--- config.mk ---
export PLATFORM = asap7
export DESIGN_NAME = mbc_core_seq_flat
export DESIGN_NICKNAME = d
export VERILOG_FILES = /design/src/rtl/mbc_pkg.sv /design/src/rtl/mbc_core_seq_if.sv /design/src/rtl/mbc_sync.sv /design/src/rtl/mbc_core_seq.sv /design/src/flat_wrapper.sv
export SDC_FILE = /design/constraint.sdc
export NUM_CORES = 1
export LEC_CHECK = 0
export BUFFER_PORTS_ARGS = -buffer_cell BUFx4_ASAP7_75t_R
export CAP_MARGIN = 10
export CORE_MARGIN = 1
export CORE_UTILIZATION = 50
export CORNER = WC
export CTS_CLUSTER_DIAMETER = 50
export DETAILED_ROUTE_END_ITERATION = 7
export GPL_TIMING_DRIVEN = 0
export PLACE_DENSITY_LB_ADDON = 0.05
export SLEW_MARGIN = 40
export SYNTH_ARGS = -nofsm -noshare
export SYNTH_HDL_FRONTEND = slang
export SYNTH_HIERARCHICAL = 1
export SYNTH_MINIMUM_KEEP_SIZE = 0
export SYNTH_SLANG_ARGS = --single-unit
--- constraint.sdc ---
# times in ps, capacitances in fF
create_clock -name clk_mbc_h -period 400 [get_ports clk_mbc_h]
set_clock_uncertainty 10 [all_clocks]
set_input_delay 0 -clock clk_mbc_h [delete_from_list [all_inputs] [get_ports clk_mbc_h]]
set_output_delay 0 -clock clk_mbc_h [all_outputs]
set_load 1 [all_outputs]
--- src/rtl/mbc_pkg.sv ---
// rtl/mbc_pkg.sv - shared types and helpers for the MBox core-memory sequencer
package mbc_pkg;

    localparam int MBC_WORDS_MAX = 16;

    typedef enum logic [2:0] {
        IDLE     = 3'd0,
        START    = 3'd1,
        WAIT_ACK = 3'd2,
        DATA     = 3'd3,
        DONE     = 3'd4
    } mbc_state_t;

    // First set bit of mask at or after 'first', wrapping modulo 'words'.
    function automatic logic [3:0] next_word(input logic [MBC_WORDS_MAX-1:0] mask,
                                             input logic [3:0]               first,
                                             input int                       words);
        logic [3:0] pick;
        logic [3:0] idx;
        pick = first;
        for (int i = MBC_WORDS_MAX - 1; i >= 0; i--) begin
            if (i < words) begin
                idx = 4'((int'(first) + i) % words);
                if (mask[idx]) pick = idx;
            end
        end
        return pick;
    endfunction

endpackage

--- src/rtl/mbc_core_seq_if.sv ---
// rtl/mbc_core_seq_if.sv - cache/MB side and memory-bus signals of the sequencer
interface mbc_core_seq_if #(
    parameter int WORDS = 4,
    parameter int ADR_W = 22
);
    localparam int WI = $clog2(WORDS);

    logic             ccl_start_mem_h;
    logic             rq_wr_h;
    logic [WORDS-1:0] rq_mask_h;
    logic [ADR_W-1:0] rq_adr_h;
    logic             mem_ackn_h;
    logic             mem_data_valid_h;
    logic             nxm_ackn_h;
    logic             mem_busy_h;
    logic             mem_start_h;
    logic [WORDS-1:0] mem_rq_h;
    logic             mem_rd_rq_h;
    logic             mem_wr_rq_h;
    logic [ADR_W-1:0] mem_adr_h;
    logic             mem_adr_par_h;
    logic             core_data_valid_h;
    logic [WI-1:0]    core_word_h;
    logic             cycle_done_h;
    logic             nxm_err_h;

    modport master (
        input  ccl_start_mem_h, rq_wr_h, rq_mask_h, rq_adr_h,
        input  mem_ackn_h, mem_data_valid_h, nxm_ackn_h,
        output mem_busy_h, mem_start_h, mem_rq_h, mem_rd_rq_h, mem_wr_rq_h,
        output mem_adr_h, mem_adr_par_h, core_data_valid_h, core_word_h,
        output cycle_done_h, nxm_err_h
    );

    modport slave (
        output ccl_start_mem_h, rq_wr_h, rq_mask_h, rq_adr_h,
        output mem_ackn_h, mem_data_valid_h, nxm_ackn_h,
        input  mem_busy_h, mem_start_h, mem_rq_h, mem_rd_rq_h, mem_wr_rq_h,
        input  mem_adr_h, mem_adr_par_h, core_data_valid_h, core_word_h,
        input  cycle_done_h, nxm_err_h
    );
endinterface

--- src/rtl/mbc_sync.sv ---
// rtl/mbc_sync.sv - multi-flop synchroniser with registered rising-edge pulse
module mbc_sync #(
    parameter int STAGES = 2
) (
    input  logic clk,
    input  logic rst_n,
    input  logic d,
    output logic pulse
);
    logic [STAGES-1:0] sync_q, sync_d;
    logic              prev_q, prev_d;
    logic              pulse_q, pulse_d;

    always_comb begin
        sync_d  = {sync_q[STAGES-2:0], d};
        prev_d  = sync_q[STAGES-1];
        pulse_d = sync_q[STAGES-1] & ~prev_q;
    end

    always_ff @(posedge clk or negedge rst_n) begin
        if (!rst_n) begin
            sync_q  <= '0;
            prev_q  <= 1'b0;
            pulse_q <= 1'b0;
        end else begin
            sync_q  <= sync_d;
            prev_q  <= prev_d;
            pulse_q <= pulse_d;
        end
    end

    assign pulse = pulse_q;
endmodule

--- src/rtl/mbc_core_seq.sv ---
// rtl/mbc_core_seq.sv - MBox core-memory request sequencer; MBC_NXM_TIMER_EN enables the NXM timeout
module mbc_core_seq
    import mbc_pkg::*;
#(
    parameter int WORDS       = 4,
    parameter int ADR_W       = 22,
    parameter int SYNC_STAGES = 2,
    parameter int TMO_W       = 8,
    parameter int TMO_CYC     = 200
) (
    input  logic           clk_mbc_h,
    input  logic           mr_reset_l,
    mbc_core_seq_if.master bus
);
    localparam int WI = $clog2(WORDS);
    localparam logic [2:0] S_IDLE  = IDLE;
    localparam logic [2:0] S_START = START;
    localparam logic [2:0] S_WAIT  = WAIT_ACK;
    localparam logic [2:0] S_DATA  = DATA;
    localparam logic [2:0] S_DONE  = DONE;
`ifdef MBC_NXM_TIMER_EN
    localparam bit TMO_EN = 1'b1;
`else
    localparam bit TMO_EN = 1'b0;
`endif

    logic ack_e, dv_e, nxm_e;

    mbc_sync #(.STAGES(SYNC_STAGES)) u_sync_ack (.clk(clk_mbc_h), .rst_n(mr_reset_l), .d(bus.mem_ackn_h),       .pulse(ack_e));
    mbc_sync #(.STAGES(SYNC_STAGES)) u_sync_dv  (.clk(clk_mbc_h), .rst_n(mr_reset_l), .d(bus.mem_data_valid_h), .pulse(dv_e));
    mbc_sync #(.STAGES(SYNC_STAGES)) u_sync_nxm (.clk(clk_mbc_h), .rst_n(mr_reset_l), .d(bus.nxm_ackn_h),       .pulse(nxm_e));

    logic [2:0]       state_q, state_d;
    logic [WORDS-1:0] mask_q, mask_d, mask_rest;
    logic [ADR_W-1:0] adr_q, adr_d;
    logic             par_q, par_d, wr_q, wr_d, nxm_q, nxm_d, cdv_q, cdv_d;
    logic [WI-1:0]    word_q, word_d, pick;
    logic [TMO_W-1:0] tmo_q, tmo_d;
    logic             tmo_clr, tmo_run, expire, take;

    assign pick      = WI'(next_word(MBC_WORDS_MAX'(mask_q), 4'(adr_q[WI-1:0]), WORDS));
    assign mask_rest = mask_q & ~(WORDS'(1) << pick);

    // Without the timer build the counter is held at zero and never expires.
    always_comb begin
        tmo_clr = (state_q == S_START) || ((state_q == S_WAIT) && (ack_e || dv_e))
                  || ((state_q == S_DATA) && dv_e);
        tmo_run = (state_q == S_WAIT) || (state_q == S_DATA);
        if (!TMO_EN || tmo_clr) tmo_d = '0;
        else if (tmo_run)       tmo_d = tmo_q + 1'b1;
        else                    tmo_d = tmo_q;
        expire = TMO_EN && tmo_run && (tmo_q == TMO_W'(TMO_CYC - 1));
    end

    always_comb begin
        state_d = state_q;
        mask_d  = mask_q;
        adr_d   = adr_q;
        par_d   = par_q;
        wr_d    = wr_q;
        nxm_d   = nxm_q;
        cdv_d   = 1'b0;
        word_d  = word_q;
        take    = 1'b0;
        case (state_q)
            S_IDLE: if (bus.ccl_start_mem_h && (|bus.rq_mask_h)) begin
                mask_d  = bus.rq_mask_h;
                adr_d   = bus.rq_adr_h;
                par_d   = ~^bus.rq_adr_h;
                wr_d    = bus.rq_wr_h;
                nxm_d   = 1'b0;
                state_d = S_START;
            end
            S_START: state_d = S_WAIT;
            // A DATA VALID ahead of ACKN stands in for the ACKN on reads.
            S_WAIT: begin
                if (ack_e || dv_e) begin
                    if (wr_q)      state_d = S_DONE;
                    else if (dv_e) take    = 1'b1;
                    else           state_d = S_DATA;
                end else if (nxm_e || expire) begin
                    nxm_d   = 1'b1;
                    state_d = S_DONE;
                end
            end
            S_DATA: begin
                if (dv_e) take = 1'b1;
                else if (expire) begin
                    nxm_d   = 1'b1;
                    state_d = S_DONE;
                end
            end
            S_DONE:  state_d = S_IDLE;
            default: state_d = S_IDLE;
        endcase
        if (take) begin
            cdv_d   = 1'b1;
            word_d  = pick;
            mask_d  = mask_rest;
            state_d = (mask_rest == '0) ? S_DONE : S_DATA;
        end
    end

    always_ff @(posedge clk_mbc_h or negedge mr_reset_l) begin
        if (!mr_reset_l) begin
            state_q <= S_IDLE;
            mask_q  <= '0;
            adr_q   <= '0;
            par_q   <= 1'b0;
            wr_q    <= 1'b0;
            nxm_q   <= 1'b0;
            cdv_q   <= 1'b0;
            word_q  <= '0;
            tmo_q   <= '0;
        end else begin
            state_q <= state_d;
            mask_q  <= mask_d;
            adr_q   <= adr_d;
            par_q   <= par_d;
            wr_q    <= wr_d;
            nxm_q   <= nxm_d;
            cdv_q   <= cdv_d;
            word_q  <= word_d;
            tmo_q   <= tmo_d;
        end
    end

    logic rq_on;
    assign rq_on                 = (state_q == S_START) || (state_q == S_WAIT);
    assign bus.mem_busy_h        = (state_q != S_IDLE);
    assign bus.mem_start_h       = (state_q == S_START);
    assign bus.mem_rq_h          = rq_on ? mask_q : '0;
    assign bus.mem_rd_rq_h       = rq_on & ~wr_q;
    assign bus.mem_wr_rq_h       = rq_on & wr_q;
    assign bus.mem_adr_h         = adr_q;
    assign bus.mem_adr_par_h     = par_q;
    assign bus.core_data_valid_h = cdv_q;
    assign bus.core_word_h       = word_q;
    assign bus.cycle_done_h      = (state_q == S_DONE);
    assign bus.nxm_err_h         = nxm_q;
endmodule

--- src/flat_wrapper.sv ---
// flat-port wrapper written by rule: the top's interface ports become plain ports
module mbc_core_seq_flat import mbc_pkg::*;
#(
    parameter int WORDS       = 4,
    parameter int ADR_W       = 22,
    parameter int SYNC_STAGES = 2,
    parameter int TMO_W       = 8,
    parameter int TMO_CYC     = 200
)
  (clk_mbc_h, mr_reset_l, bus_ccl_start_mem_h, bus_rq_wr_h, bus_rq_mask_h, bus_rq_adr_h, bus_mem_ackn_h, bus_mem_data_valid_h, bus_nxm_ackn_h, bus_mem_busy_h, bus_mem_start_h, bus_mem_rq_h, bus_mem_rd_rq_h, bus_mem_wr_rq_h, bus_mem_adr_h, bus_mem_adr_par_h, bus_core_data_valid_h, bus_core_word_h, bus_cycle_done_h, bus_nxm_err_h);
  mbc_core_seq_if #(.WORDS(WORDS), .ADR_W(ADR_W)) bus_i ();
  input  logic clk_mbc_h;
  input  logic mr_reset_l;
  input wire logic [$bits(bus_i.ccl_start_mem_h)-1:0] bus_ccl_start_mem_h;
  input wire logic [$bits(bus_i.rq_wr_h)-1:0] bus_rq_wr_h;
  input wire logic [$bits(bus_i.rq_mask_h)-1:0] bus_rq_mask_h;
  input wire logic [$bits(bus_i.rq_adr_h)-1:0] bus_rq_adr_h;
  input wire logic [$bits(bus_i.mem_ackn_h)-1:0] bus_mem_ackn_h;
  input wire logic [$bits(bus_i.mem_data_valid_h)-1:0] bus_mem_data_valid_h;
  input wire logic [$bits(bus_i.nxm_ackn_h)-1:0] bus_nxm_ackn_h;
  output wire logic [$bits(bus_i.mem_busy_h)-1:0] bus_mem_busy_h;
  output wire logic [$bits(bus_i.mem_start_h)-1:0] bus_mem_start_h;
  output wire logic [$bits(bus_i.mem_rq_h)-1:0] bus_mem_rq_h;
  output wire logic [$bits(bus_i.mem_rd_rq_h)-1:0] bus_mem_rd_rq_h;
  output wire logic [$bits(bus_i.mem_wr_rq_h)-1:0] bus_mem_wr_rq_h;
  output wire logic [$bits(bus_i.mem_adr_h)-1:0] bus_mem_adr_h;
  output wire logic [$bits(bus_i.mem_adr_par_h)-1:0] bus_mem_adr_par_h;
  output wire logic [$bits(bus_i.core_data_valid_h)-1:0] bus_core_data_valid_h;
  output wire logic [$bits(bus_i.core_word_h)-1:0] bus_core_word_h;
  output wire logic [$bits(bus_i.cycle_done_h)-1:0] bus_cycle_done_h;
  output wire logic [$bits(bus_i.nxm_err_h)-1:0] bus_nxm_err_h;
  assign bus_i.ccl_start_mem_h = bus_ccl_start_mem_h;
  assign bus_i.rq_wr_h = bus_rq_wr_h;
  assign bus_i.rq_mask_h = bus_rq_mask_h;
  assign bus_i.rq_adr_h = bus_rq_adr_h;
  assign bus_i.mem_ackn_h = bus_mem_ackn_h;
  assign bus_i.mem_data_valid_h = bus_mem_data_valid_h;
  assign bus_i.nxm_ackn_h = bus_nxm_ackn_h;
  assign bus_mem_busy_h = bus_i.mem_busy_h;
  assign bus_mem_start_h = bus_i.mem_start_h;
  assign bus_mem_rq_h = bus_i.mem_rq_h;
  assign bus_mem_rd_rq_h = bus_i.mem_rd_rq_h;
  assign bus_mem_wr_rq_h = bus_i.mem_wr_rq_h;
  assign bus_mem_adr_h = bus_i.mem_adr_h;
  assign bus_mem_adr_par_h = bus_i.mem_adr_par_h;
  assign bus_core_data_valid_h = bus_i.core_data_valid_h;
  assign bus_core_word_h = bus_i.core_word_h;
  assign bus_cycle_done_h = bus_i.cycle_done_h;
  assign bus_nxm_err_h = bus_i.nxm_err_h;
  mbc_core_seq #(.WORDS(WORDS), .ADR_W(ADR_W), .SYNC_STAGES(SYNC_STAGES), .TMO_W(TMO_W), .TMO_CYC(TMO_CYC)) u_core (.clk_mbc_h(clk_mbc_h), .mr_reset_l(mr_reset_l), .bus(bus_i));
endmodule
# After elaboration in Yosys (flattened, before gate mapping)
# Index checks and enable logic that the tools add are counted.
# op_classes
n_addsub	3
n_mul	0
div	0
n_lt_le_gt_ge	4
eq_ne	11
shift	1
n_mux	33
n_bitwise	14
reduce_logical	18
# ops
operator	n
$reduce_xnor A22 Y1	1
$mux W3	7
$mux W4	4
$lt A4 B5 Y1 const B	3
$pmux W3 S4	1
$mux W1	11
$bmux W1 S3	3
$mux W2	4
$reduce_and A4 Y1	2
$eq A3 B2 Y1 const B	2
$reduce_bool A2 Y1	3
$reduce_or A2 Y1	3
$and A1 B1 Y1	5
$lt A2 B5 Y1 const B	1
$ne A5 B3 Y1 const B	1
$add A2 B2 Y2 const B	2
$and A4 B4 Y4	1
$logic_not A4 Y1	1
$ne A2 B1 Y1 const B	2
$ne A2 B2 Y1 const B	2
$ne A4 B3 Y1 const B	1
$not A1 Y1	4
$not A4 Y4	1
$pmux W1 S2	2
13 further kinds	17
# word_totals
ff_bits	47
latchBits	0
ram_bits	0
rom_bits	0
inputBits	33
out_inout_bits	36
mem_count	0

# Longest topological paths before layout
# Gate-level depths: netlist of the first run.
# logic_depth
ltp_word	15
ltp_mapped	9
ltp_nobuf	7

# Modules after synthesis
# The synthesis of the first run kept the hierarchy.
# by_module_without_submodules
module	instances	cells_each	area_per_inst_um2	seq_area_each_um2
mbc_core_seq	1	235	32.513	13.268
mbc_sync	3	9	1.881	1.516

# Worst setup path before layout of the first run
# OpenSTA, ideal clock, no wires.
# synth_path
kind	register -> register
startpoint	register u_core.adr_q[1], in the netlist u_core/bus.mem_adr_h[1]
endpoint	register u_core.mask_q[0]
t_arrival_ps	383.6
required_time_ps	378.0
slack_ps	-5.6
stages_incl_launch_ff	7
period_less_slack_ps	405.6
cell_sequence	DFFASRHQNx1 -> OR2x2 -> OA211x2 -> OA21x2 -> OR2x6 -> OA211x2 -> OR2x6
# synth_via
elab_chain_len	13
elab_cells_between_ends	25
classes_between	add/sub: 3; shift: 1; mux: 13; bitwise: 5; reduce/logical: 3
# synth_lines
element	line_no	rtl
start: declaration	mbc_core_seq.sv:35	logic [ADR_W-1:0] adr_q, adr_d;
start signal: assignment	mbc_core_seq.sv:118	adr_q <= adr_d;
$add A2 B2 Y2	mbc_pkg.sv:23	idx = 4'((int'(first) + i) % words);
$reduce_or A2 Y1 (no line)	-	
$and A1 B1 Y1 (no line)	-	
$bmux W1 S3	mbc_pkg.sv:24	if (mask[idx]) pick = idx;
$mux W1 (not written as such)	mbc_pkg.sv:24	
$mux W2 (3 in a row)	mbc_pkg.sv:24	
$mux W2 (*)	mbc_pkg.sv:24	
$shl A1 B2 Y4 (*)	mbc_core_seq.sv:42	assign mask_rest = mask_q & ~(WORDS'(1) << pick);
$not A4 Y4 (*)	mbc_core_seq.sv:42	
$and A4 B4 Y4 (*)	mbc_core_seq.sv:42	
$mux W4 (*)	mbc_core_seq.sv:96	if (take) begin
end signal: assignment	mbc_core_seq.sv:117	mask_q <= mask_d;
end: declaration	mbc_core_seq.sv:34	logic [WORDS-1:0] mask_q, mask_d, mask_rest;
# Every way passes the cells marked *; elsewhere a longest branch is shown, timed or not. The select of a mux whose other input is x is not followed.
# A chain may end at the register's enable or synchronous reset.

# Worst setup path in the final report of the first run
# layout_path
startpoint	register u_core.mask_q[0]
endpoint	register u_core.mask_q[3]
# layout_via
elab_chain_len	10
elab_cells_between_ends	16
classes_between	shift: 1; mux: 13; bitwise: 2
# layout_lines
element	line_no
$bmux W1 S3	mbc_pkg.sv:24
$mux W1 (not written as such)	mbc_pkg.sv:24
$mux W2 (3 in a row)	mbc_pkg.sv:24
$mux W2 (*)	mbc_pkg.sv:24
$shl A1 B2 Y4 (*)	mbc_core_seq.sv:42
$not A4 Y4 (*)	mbc_core_seq.sv:42
$and A4 B4 Y4 (*)	mbc_core_seq.sv:42
$mux W4 (*)	mbc_core_seq.sv:96
# Marks and branches as above.

==> results of run 1 <==
[metal layers]
layer | vias up | global-route usage | share of wire
M2 | 1697 | 0.183 | 0.32
M4 | 41 | 0.0337 | 0.11
M1 | 1230 | - | -
M5 | 0 | 0.0324 | 0.046
M7 | - | 0 | 0
M3 | 215 | 0.200 | 0.52
M6 | 0 | 0 | 0
[worst max-delay path: stages (launching register included)]
cell         delay, ps
DFFASRHQNx1        108
BUFx6f              36
OR2x2               33
OA211x2             52
OA21x2              40
OR2x6               42
AOI211x1            23
OR2x2               37
[what timing repair did]
action / CTS / global route
pin swaps: 9 / 8
setup endpoints to repair: 11 / 29
setup buffers: 12 / 7
hold buffers: 96 / 2
endpoints found under the hold margin: 79 / 2
cloned: 0 / 1
[flip-flops by register name, indices dropped and copies added (netlist names), 2 cells and up]
| name | count |
|---|---|
| u_core/mask_q | 4 |
| u_core/bus.mem_adr_h | 22 |
| u_core/u_sync_dv/sync_q | 2 |
| u_core/state_q | 3 |
| u_core/u_sync_nxm/sync_q | 2 |
| u_core/bus.core_word_h | 2 |
| u_core/u_sync_ack/sync_q | 2 |
[per-stage QoR]
| step | instances | setup WS (ps) | hold slack [ps] | total power, mW |
|---|---|---|---|---|
| 6_report | 562 | -5.56 | 5.89 | 0.636 |
| 5_1_grt | 562 | -12.8 | 1.54 | 0.660 |
| 4_1_cts | 552 | -3.60 | 0.888 | 0.622 |
| 3_5_place_dp | 437 | -15.8 | 8.56 | 0.544 |
| 3_3_place_gp | 437 | -15.7 | 8.46 | 0.541 |
| 2_1_floorplan | 305 | -2.85 | -38.2 | 0.441 |
[where the power goes]
group	internal, mW	switching [mW]
sequential	0.158	0.0279
combinational	0.232	0.164
clock	0.0142	0.0388
[cells by family after synthesis]
logic type	after synthesis	synth area share
compound gates	58	0.151
xor+xnor	21	0.0890
fa+ha+maj	1	0.00344
buf+inv	63	0.105
flops	47	0.467
other cells	4	0.00459
simple gates	68	0.180
[cells in the final DEF, fill, tap and decap left out, drive strengths merged, types with 2 or more instances in the layout]
cell type	synthesis	routed
OA21	9	9
BUF	14	204
OA211	6	6
XOR2	2	2
OR2	6	6
AO21	36	36
AND3	6	6
NOR3	4	4
TIEHI	4	47
INV	49	52
OR3	5	5
OAI21	2	2
DFFASRHQN	47	47
AND2	6	6
AOI211	2	2
NAND2	6	6
XNOR2	19	19
NOR2	31	31
OR4	2	2
[path summary, 6_finish.rpt]
kind | from | end
hold / removal | bus_mem_data_valid_h | u_core/u_sync_dv/sync_q[0]$_DFF_PN0_
setup reg to reg | u_core/mask_q[0]$_DFFE_PN0P_ | u_core/mask_q[3]$_DFFE_PN0P_
max in group asynchronous | mr_reset_l | u_core/bus.mem_adr_h[8]$_DFFE_PN0P_
hold reg to reg | u_core/u_sync_dv/sync_q[0]$_DFF_PN0_ | u_core/u_sync_dv/sync_q[1]$_DFF_PN0_
setup / recovery | u_core/mask_q[0]$_DFFE_PN0P_ | u_core/mask_q[3]$_DFFE_PN0P_
min in group asynchronous | mr_reset_l | u_core/state_q[1]$_DFFE_PN0P_
[area by class of cell]
cell class                 instances  area [um^2]
clock buffer                       5        0.365
inverter                          49         2.42
clock inverter                     3        0.292
sequential                        47         17.8
fill                             379         16.4
timing repair buffer             186         15.9
buffer                            13         1.71
multi-input combinational        148         16.3
tie                               47         2.06
tap                               64         1.87
==> flow_summary.json, run 1 <==
{
  "cts-root-buf": "BUFx2",
  "core_area_um2": 75.1,
  "fin_ws_ps": -5.56,
  "drive_above_1_share": 0.530,
  "end_kind": "flip-flop",
  "die_y_um": 10.7,
  "synthTopCellsByArea": "DFFASRHQNx1 (47%), AO21x1 (8.3%), XNOR2x2 (7.1%)",
  "rsz0062_at_grt": "yes",
  "port_buffers": 68,
  "hpwl_um": 517,
  "r2r_setup_slack_ps": -6,
  "yosysTopAreaCellShare": 0.467,
  "start_util": 0.508,
  "fmax_mhz": 2470,
  "worstPathMaxFanout": 4,
  "area_growth_syn_to_layout_pct": 53.8,
  "num_io_pins": 69,
  "hold_path_depth": 5,
  "cts_buffer_depth": 2,
  "std_cell_rows": 32,
  "synthDistinctLibCells": 35,
  "cts_tree": "built",
  "numCtsBuffers": 5,
  "routed_wl_um": 829,
  "wl_per_cell_um": 1.48,
  "post-route-util": 0.781,
  "grt_pass1_wl_um": 1340,
  "avgSynthCellArea_um2": 0.146,
  "fin_nets": 530,
  "diodes": 0,
  "power_leakage_nw": 637,
  "synth_seq_cells": 47,
  "clk_pin_slew_worst_paths_ps": 76,
  "via_per_inst": 5.66,
  "vias": 3183,
  "ys.flop_type": "DFFASRHQNx1",
  "final.min_clock_period_ps": 406,
  "startpoint_type": "flip-flop",
  "grt_max_degree": 48,
  "die_w_um": 10.7,
  "wl_m2_um": 268,
  "drt_iter0_markers": 71,
  "yosysWarnings": 36,
  "synth_cells": 262,
  "netlist_area_um2": 38.2,
  "outcome": "complete, but fails checks",
  "finish.instance_area_um2": 58.7,
  "grt_pass1_vias": 3004,
  "peakVddDrop_mv": 3.38,
  "finalCritPeriodShare": 1.01,
  "dr_wl_m3_um": 431,
  "critPathArrivalTime_ps": 458,
  "wl_m4_um": 91,
  "maxSlewViolCount": 0,
  "grt-ovfl-total": 0,
  "violations": "setup timing",
  "die_area_um2": 115,
  "dr.pass1.iters": 2,
  "fin_setup_tns_ps": -8.44,
  "hold_class": "in -> reg",
  "place_area_um2": 48.8,
  "groute.usage.overall": 0.0919,
  "final-hold-violation-count": 0,
  "async_flop_share": 1.00,
  "maxSlewHeadroom": 0.611,
  "antenna_left": 0,
  "crit_type": "reg -> reg",
  "setup_viol": 3,
  "gp_congestion": 0.536,
  "drc": 0,
  "cts_sinks": 47,
  "r2r_cells": 7,
  "clk_latency_ps": 88,
  "crit_required_ps": 453,
  "drv_cap": 0,
  "synth_seq_area_share": 0.467,
  "yosysTopAreaCell": "DFFASRHQNx1",
  "power_density_mw_per_mm2": 10800,
  "tightestPinTransition_ps": 125,
  "synth_most_common_cell": "DFFASRHQNx1",
  "htree_levels": 2,
  "synth_common_cells": "DFFASRHQNx1 (47), INVx1 (42), AO21x1 (36), NOR2x1 (31), XNOR2x2 (17)"
}
Power figures use the tool's default switching activity.
==> run 2, diff against run 1 <==
Settings changed: CORE_UTILIZATION 50 to 51, CTS_BUF_LIST from default to BUFx8_ASAP7_75t_R, REMOVE_ABC_BUFFERS from default to 1, SLEW_MARGIN 40 to default.
==> run 2 against run 1 <==
  * Cell area fell by 4.1%
  * Sequential power rose by 4%
  * Combinational power fell by 5%
  * Largest power group unchanged
  * The run still ends with setup timing unresolved
  * Final cell count fell by 7.3%
  * Sequential share of layout area rose by 1.3 points
  * Register-to-register slack got worse by 5 ps
==> flow_summary.json, run 2 (synthesis gave the netlist of run 1 again) <==
{
  "fmax_mhz": 2440,
  "cts-root-buf": "BUFx8",
  "grt_pass1_vias": 2817,
  "maxSlewViolCount": 0,
  "wl_per_cell_um": 1.44,
  "port_buffers": 68,
  "clk_latency_ps": 70,
  "crit_required_ps": 433,
  "rsz0062_at_grt": "yes",
  "std_cell_rows": 31,
  "num_io_pins": 69,
  "final_cell_mix": "BUFx2 (72), BUFx4 (62), DFFASRHQNx1 (47), TIEHIx1 (47), INVx1 (41)",
  "grt_max_degree": 48,
  "pwr-share-seq": 0.300,
  "worstPathMaxFanout": 4,
  "critPathArrivalTime_ps": 444,
  "cts_sinks": 47,
  "power_density_mw_per_mm2": 11500,
  "grt_pass1_wl_um": 1240,
  "groute.usage.overall": 0.0843,
  "startpoint_type": "flip-flop",
  "outcome": "complete, but fails checks",
  "hpwl_um": 490,
  "fin_ws_ps": -10.7,
  "violations": "setup timing",
  "setup_viol": 5,
  "die_y_um": 10.6,
  "core_area_um2": 71.9,
  "drt_iter0_markers": 30,
  "drive_above_1_share": 0.490,
  "maxSlewHeadroom": 0.617,
  "start_util": 0.531,
  "tightestPinTransition_ps": 122,
  "final.min_clock_period_ps": 411,
  "internal_power_mw": 0.420,
  "whs_ps": 0.838,
  "switchingPower_mw": 0.225,
  "hold_class": "in -> async",
  "finalCritPeriodShare": 1.03,
  "pwr-share-comb": 0.585,
  "cts_buffer_depth": 2,
  "numCtsBuffers": 5,
  "diodes": 0,
  "fin_setup_tns_ps": -22.5,
  "die_area_um2": 113,
  "area_growth_syn_to_layout_pct": 47.4,
  "crit_type": "reg -> reg",
  "die_w_um": 10.6,
  "routed_wl_um": 750,
  "fin_nets": 491,
  "largest_reg_flops": 22,
  "vias": 2925,
  "peakVddDrop_mv": 3.51,
  "gp_congestion": 0.540,
  "antenna_left": 0,
  "dr.pass1.iters": 3,
  "drv_cap": 0,
  "cts_tree": "built",
  "placedCellCount": 427,
  "power_leakage_nw": 617,
  "power_frac_clock": 0.115,
  "grt-ovfl-total": 0,
  "htree_levels": 2,
  "via_per_inst": 5.61,
  "layout_commonest_cell": "BUFx2",
  "drc": 0,
  "instances_no_fill": 521,
  "end_kind": "flip-flop",
  "final-hold-violation-count": 0,
  "clk_pin_slew_worst_paths_ps": 26,
  "p_sw_frac": 0.349
}
[run 2: metal layers]
metal  share of wire  global-route usage  routed length, um  up-vias
M1                 -                   -                  -     1151
M2              0.36               0.176                273     1571
M3              0.49               0.169                369      165
M4              0.10              0.0404                 78       38
M5             0.039              0.0281                 29        0
M6                 0                   0                  0        0
M7                 0                   0                  0        -
[run 2: cell type report]
class / instances / area [um^2]
Inverter: 49 / 2.41
Clock inverter: 3 / 0.233
Sequential cell: 47 / 17.8
Tap cell: 62 / 1.81
Fill cell: 359 / 15.6
Tie cell: 47 / 2.06
Multi-Input combinational cell: 148 / 16.3
Clock buffer: 5 / 0.875
Timing Repair Buffer: 160 / 14.7
[run 2: repair_timing]
action                     4_1_cts  5_1_grt
hold buffers                    60        0
setup endpoints to repair       33       27
setup buffers                   19        7
cloned                           0        0
hold endpoints to repair        76        0
pin swaps                        4        7
[run 2: power by group through the flow]
| stage | Combinational (mW) | Sequential, mW | Clock (mW) |
|---|---|---|---|
| 3_3_place_gp | 0.316 | 0.206 | 0 |
| 2_1_floorplan | 0.222 | 0.201 | 0 |
| 3_5_place_dp | 0.323 | 0.207 | 0 |
| 5_1_grt | 0.396 | 0.196 | 0.0781 |
| 4_1_cts | 0.369 | 0.193 | 0.0751 |
| 6_report | 0.378 | 0.194 | 0.0746 |
[run 2: final timing paths]
check                                                     start                                   end  slack [ps]  cells past startpoint
max                               u_core/state_q[0]$_DFFE_PN0P_         u_core/state_q[0]$_DFFE_PN0P_         -11                      7
min                                                  mr_reset_l         u_core/state_q[1]$_DFFE_PN0P_         0.8                      4
max reg2reg                       u_core/state_q[0]$_DFFE_PN0P_         u_core/state_q[0]$_DFFE_PN0P_         -11                      7
min reg2reg                u_core/u_sync_dv/sync_q[0]$_DFF_PN0_  u_core/u_sync_dv/sync_q[1]$_DFF_PN0_          58                      1
max in group asynchronous                            mr_reset_l  u_core/bus.mem_adr_h[20]$_DFFE_PN0P_         338                      4
min in group clk_mbc_h                         bus_rq_mask_h[0]          u_core/mask_q[0]$_DFFE_PN0P_           1                      3
[run 2: stage by stage]
step                 util  setup slack [ps]  power (mW)  area, um^2
global placement    0.656              -398       0.522        47.2
CTS                 0.773             -1.53       0.637        55.5
finish              0.783             -10.7       0.646        56.2
global route        0.783             -18.0       0.670        56.2
floorplan               -              -310       0.423        38.4
detailed placement  0.668             -68.4       0.530        48.0
[run 2: critical path: stages (launching register included)]
cell and delay [ps]:
DFFASRHQNx1 115, BUFx2 56, NAND3x1 23, AO21x1 36, OA21x2 32, OR3x1 45
OA211x2 55, INVx2 12
==> run 3, diff against run 2 <==
Settings changed: CORE_UTILIZATION 51 to 50, CTS_BUF_LIST BUFx8_ASAP7_75t_R to BUFx8_ASAP7_75t_R BUFx16f_ASAP7_75t_R.
==> run 3 against run 2 <==
  * The run ends with hold timing, setup timing unresolved
  * Register-to-register slack worse by 7 ps
  * Combinational power up 8.2%
  * First-iteration DRC count increased by 50%
  * Total power grew 6.3%
  * Sequential share of layout area is 1.1 points lower
  * Hold slack lost 1.4 ps
  * Final cell count rose by 2.5%
  * Fmax down 1.6%
  * Wire length is 4.3% lower
  * Critical path type unchanged
==> flow_summary.json, run 3 (synthesis gave the netlist of run 1 again) <==
{
  "fin_ws_ps": -17.2,
  "final_cell_mix": "BUFx2 (76), BUFx4 (62), DFFASRHQNx1 (47), TIEHIx1 (47), INVx1 (42)",
  "peakVddDrop_mv": 3.36,
  "clk_latency_ps": 70,
  "gp_congestion": 0.528,
  "die_w_um": 10.7,
  "start_util": 0.508,
  "slowest_stage": "DFFASRHQNx1",
  "final-hold-violation-count": 2,
  "whs_ps": -0.578,
  "cts-root-buf": "BUFx8",
  "rsz0062_at_grt": "yes",
  "wl_per_cell_um": 1.34,
  "hold_class": "in -> async",
  "cts_tree": "built",
  "core_area_um2": 75.1,
  "drc": 0,
  "area_growth_syn_to_layout_pct": 52.7,
  "n_fill_cell": 390,
  "numCtsBuffers": 5,
  "violations": "hold timing, setup timing",
  "std_cell_rows": 32,
  "port_buffers": 68,
  "internal_power_mw": 0.445,
  "diodes": 0,
  "total_power_mw": 0.687,
  "grt_max_degree": 48,
  "grt-ovfl-total": 0,
  "via_per_inst": 5.36,
  "drt_iter0_markers": 45,
  "dr.pass1.iters": 4,
  "largest_reg_flops": 22,
  "critPathArrivalTime_ps": 452,
  "grt_pass1_vias": 2800,
  "fmax_mhz": 2400,
  "hpwl_um": 481,
  "finalCritPeriodShare": 1.04,
  "die_area_um2": 115,
  "routed_wl_um": 718,
  "r2r_cells": 8,
  "pwr-share-comb": 0.596,
  "layout_commonest_cell": "BUFx2",
  "power_density_mw_per_mm2": 11800,
  "vias": 2864,
  "die_y_um": 10.7,
  "path_cells": "BUFx3 -> BUFx6f -> NAND3x2 -> AO21x1 -> OA21x2 -> OR3x1 -> OA211x2 -> INVx2",
  "crit_required_ps": 435,
  "num_io_pins": 69,
  "outcome": "complete, but fails checks",
  "drv_cap": 0,
  "crit_type": "reg -> reg",
  "cts_sinks": 47,
  "power_leakage_nw": 653,
  "tightestPinTransition_ps": 119,
  "antenna_left": 0,
  "p_sw_frac": 0.351,
  "crit_path_max_incr_delay_ps": 119,
  "fin_nets": 502,
  "cts_buffer_depth": 2,
  "groute.usage.overall": 0.0801,
  "power_frac_clock": 0.117,
  "switchingPower_mw": 0.241,
  "pwr-share-seq": 0.287,
  "worstPathMaxFanout": 4,
  "startpoint_type": "flip-flop",
  "setup_viol": 7,
  "end_kind": "flip-flop",
  "drive_above_1_share": 0.523,
  "clk_pin_slew_worst_paths_ps": 29,
  "maxSlewViolCount": 0,
  "htree_levels": 2,
  "final.min_clock_period_ps": 417,
  "maxSlewHeadroom": 0.627,
  "grt_pass1_wl_um": 1200
}
-- run 3: metrics by stage --
stage	setup TNS (ps)	instances	utilization	area, um^2	worst slack [ps]
detailed placement	-1321	429	0.640	48.1	-78.0
global route	-159	534	0.776	58.3	-27.0
global placement	-9213	423	0.628	47.2	-400
finish	-34.7	534	0.776	58.3	-17.2
CTS	-19.8	518	0.745	56.0	-14.9
floorplan	-6724	291	-	38.4	-310
-- run 3: final timing paths --
kind                                                       startpoint                               endpoint  slack, ps
worst max-delay path                    u_core/state_q[1]$_DFFE_PN0P_          u_core/state_q[0]$_DFFE_PN0P_        -17
worst min-delay path                                       mr_reset_l          u_core/state_q[1]$_DFFE_PN0P_       -0.6
worst max register to register          u_core/state_q[1]$_DFFE_PN0P_          u_core/state_q[0]$_DFFE_PN0P_        -17
worst min register to register  u_core/u_sync_ack/sync_q[0]$_DFF_PN0_  u_core/u_sync_ack/sync_q[1]$_DFF_PN0_         58
max in group asynchronous                                  mr_reset_l   u_core/bus.mem_adr_h[19]$_DFFE_PN0P_        339
min in group clk_mbc_h                               bus_rq_mask_h[1]           u_core/mask_q[1]$_DFFE_PN0P_          2
-- run 3: per-layer routing --
layer | GRT usage | vias to the layer above | wire (um)
M4 | 0.0334 | 37 | 57
M7 | 0 | - | 0
M6 | 0 | 0 | 0
M3 | 0.168 | 125 | 365
M5 | 0.0291 | 0 | 34
M1 | - | 1174 | -
M2 | 0.162 | 1528 | 261
-- run 3: cell type report --
class	count	area (um^2)	share of cell area
sequential	47	17.8	0.306
multi-input combinational	148	17.0	0.292
timing repair buffer	171	15.9	0.273
inverter	49	2.39	0.0410
tie	47	2.06	0.0353
tap	64	1.87	0.0320
clock buffer	5	0.875	0.0150
clock inverter	3	0.350	0.00600
-- run 3: worst max-delay path, delay by kind of cell (launching register included) --
| kind | cells | cell delay (ps) |
|---|---|---|
| DFF | 1 | 119 |
| AOI/OAI and AO/OA | 3 | 121 |
| buffers and inverters | 3 | 85 |
| and+or+nand+nor | 2 | 56 |
-- run 3: timing repair --
item,CTS,global route
pin swaps,10,3
hold endpoints to repair,76,0
hold buffers,60,0
setup endpoints to repair,34,20
setup buffers,21,13
gates cloned,0,3
-- run 3: power by group through the flow --
stage	logic [mW]	registers [mW]	clock network, mW
2_1_floorplan	0.222	0.201	0
3_3_place_gp	0.317	0.206	0
3_5_place_dp	0.323	0.207	0
4_1_cts	0.374	0.195	0.0809
5_1_grt	0.430	0.200	0.0840
6_report	0.409	0.197	0.0803
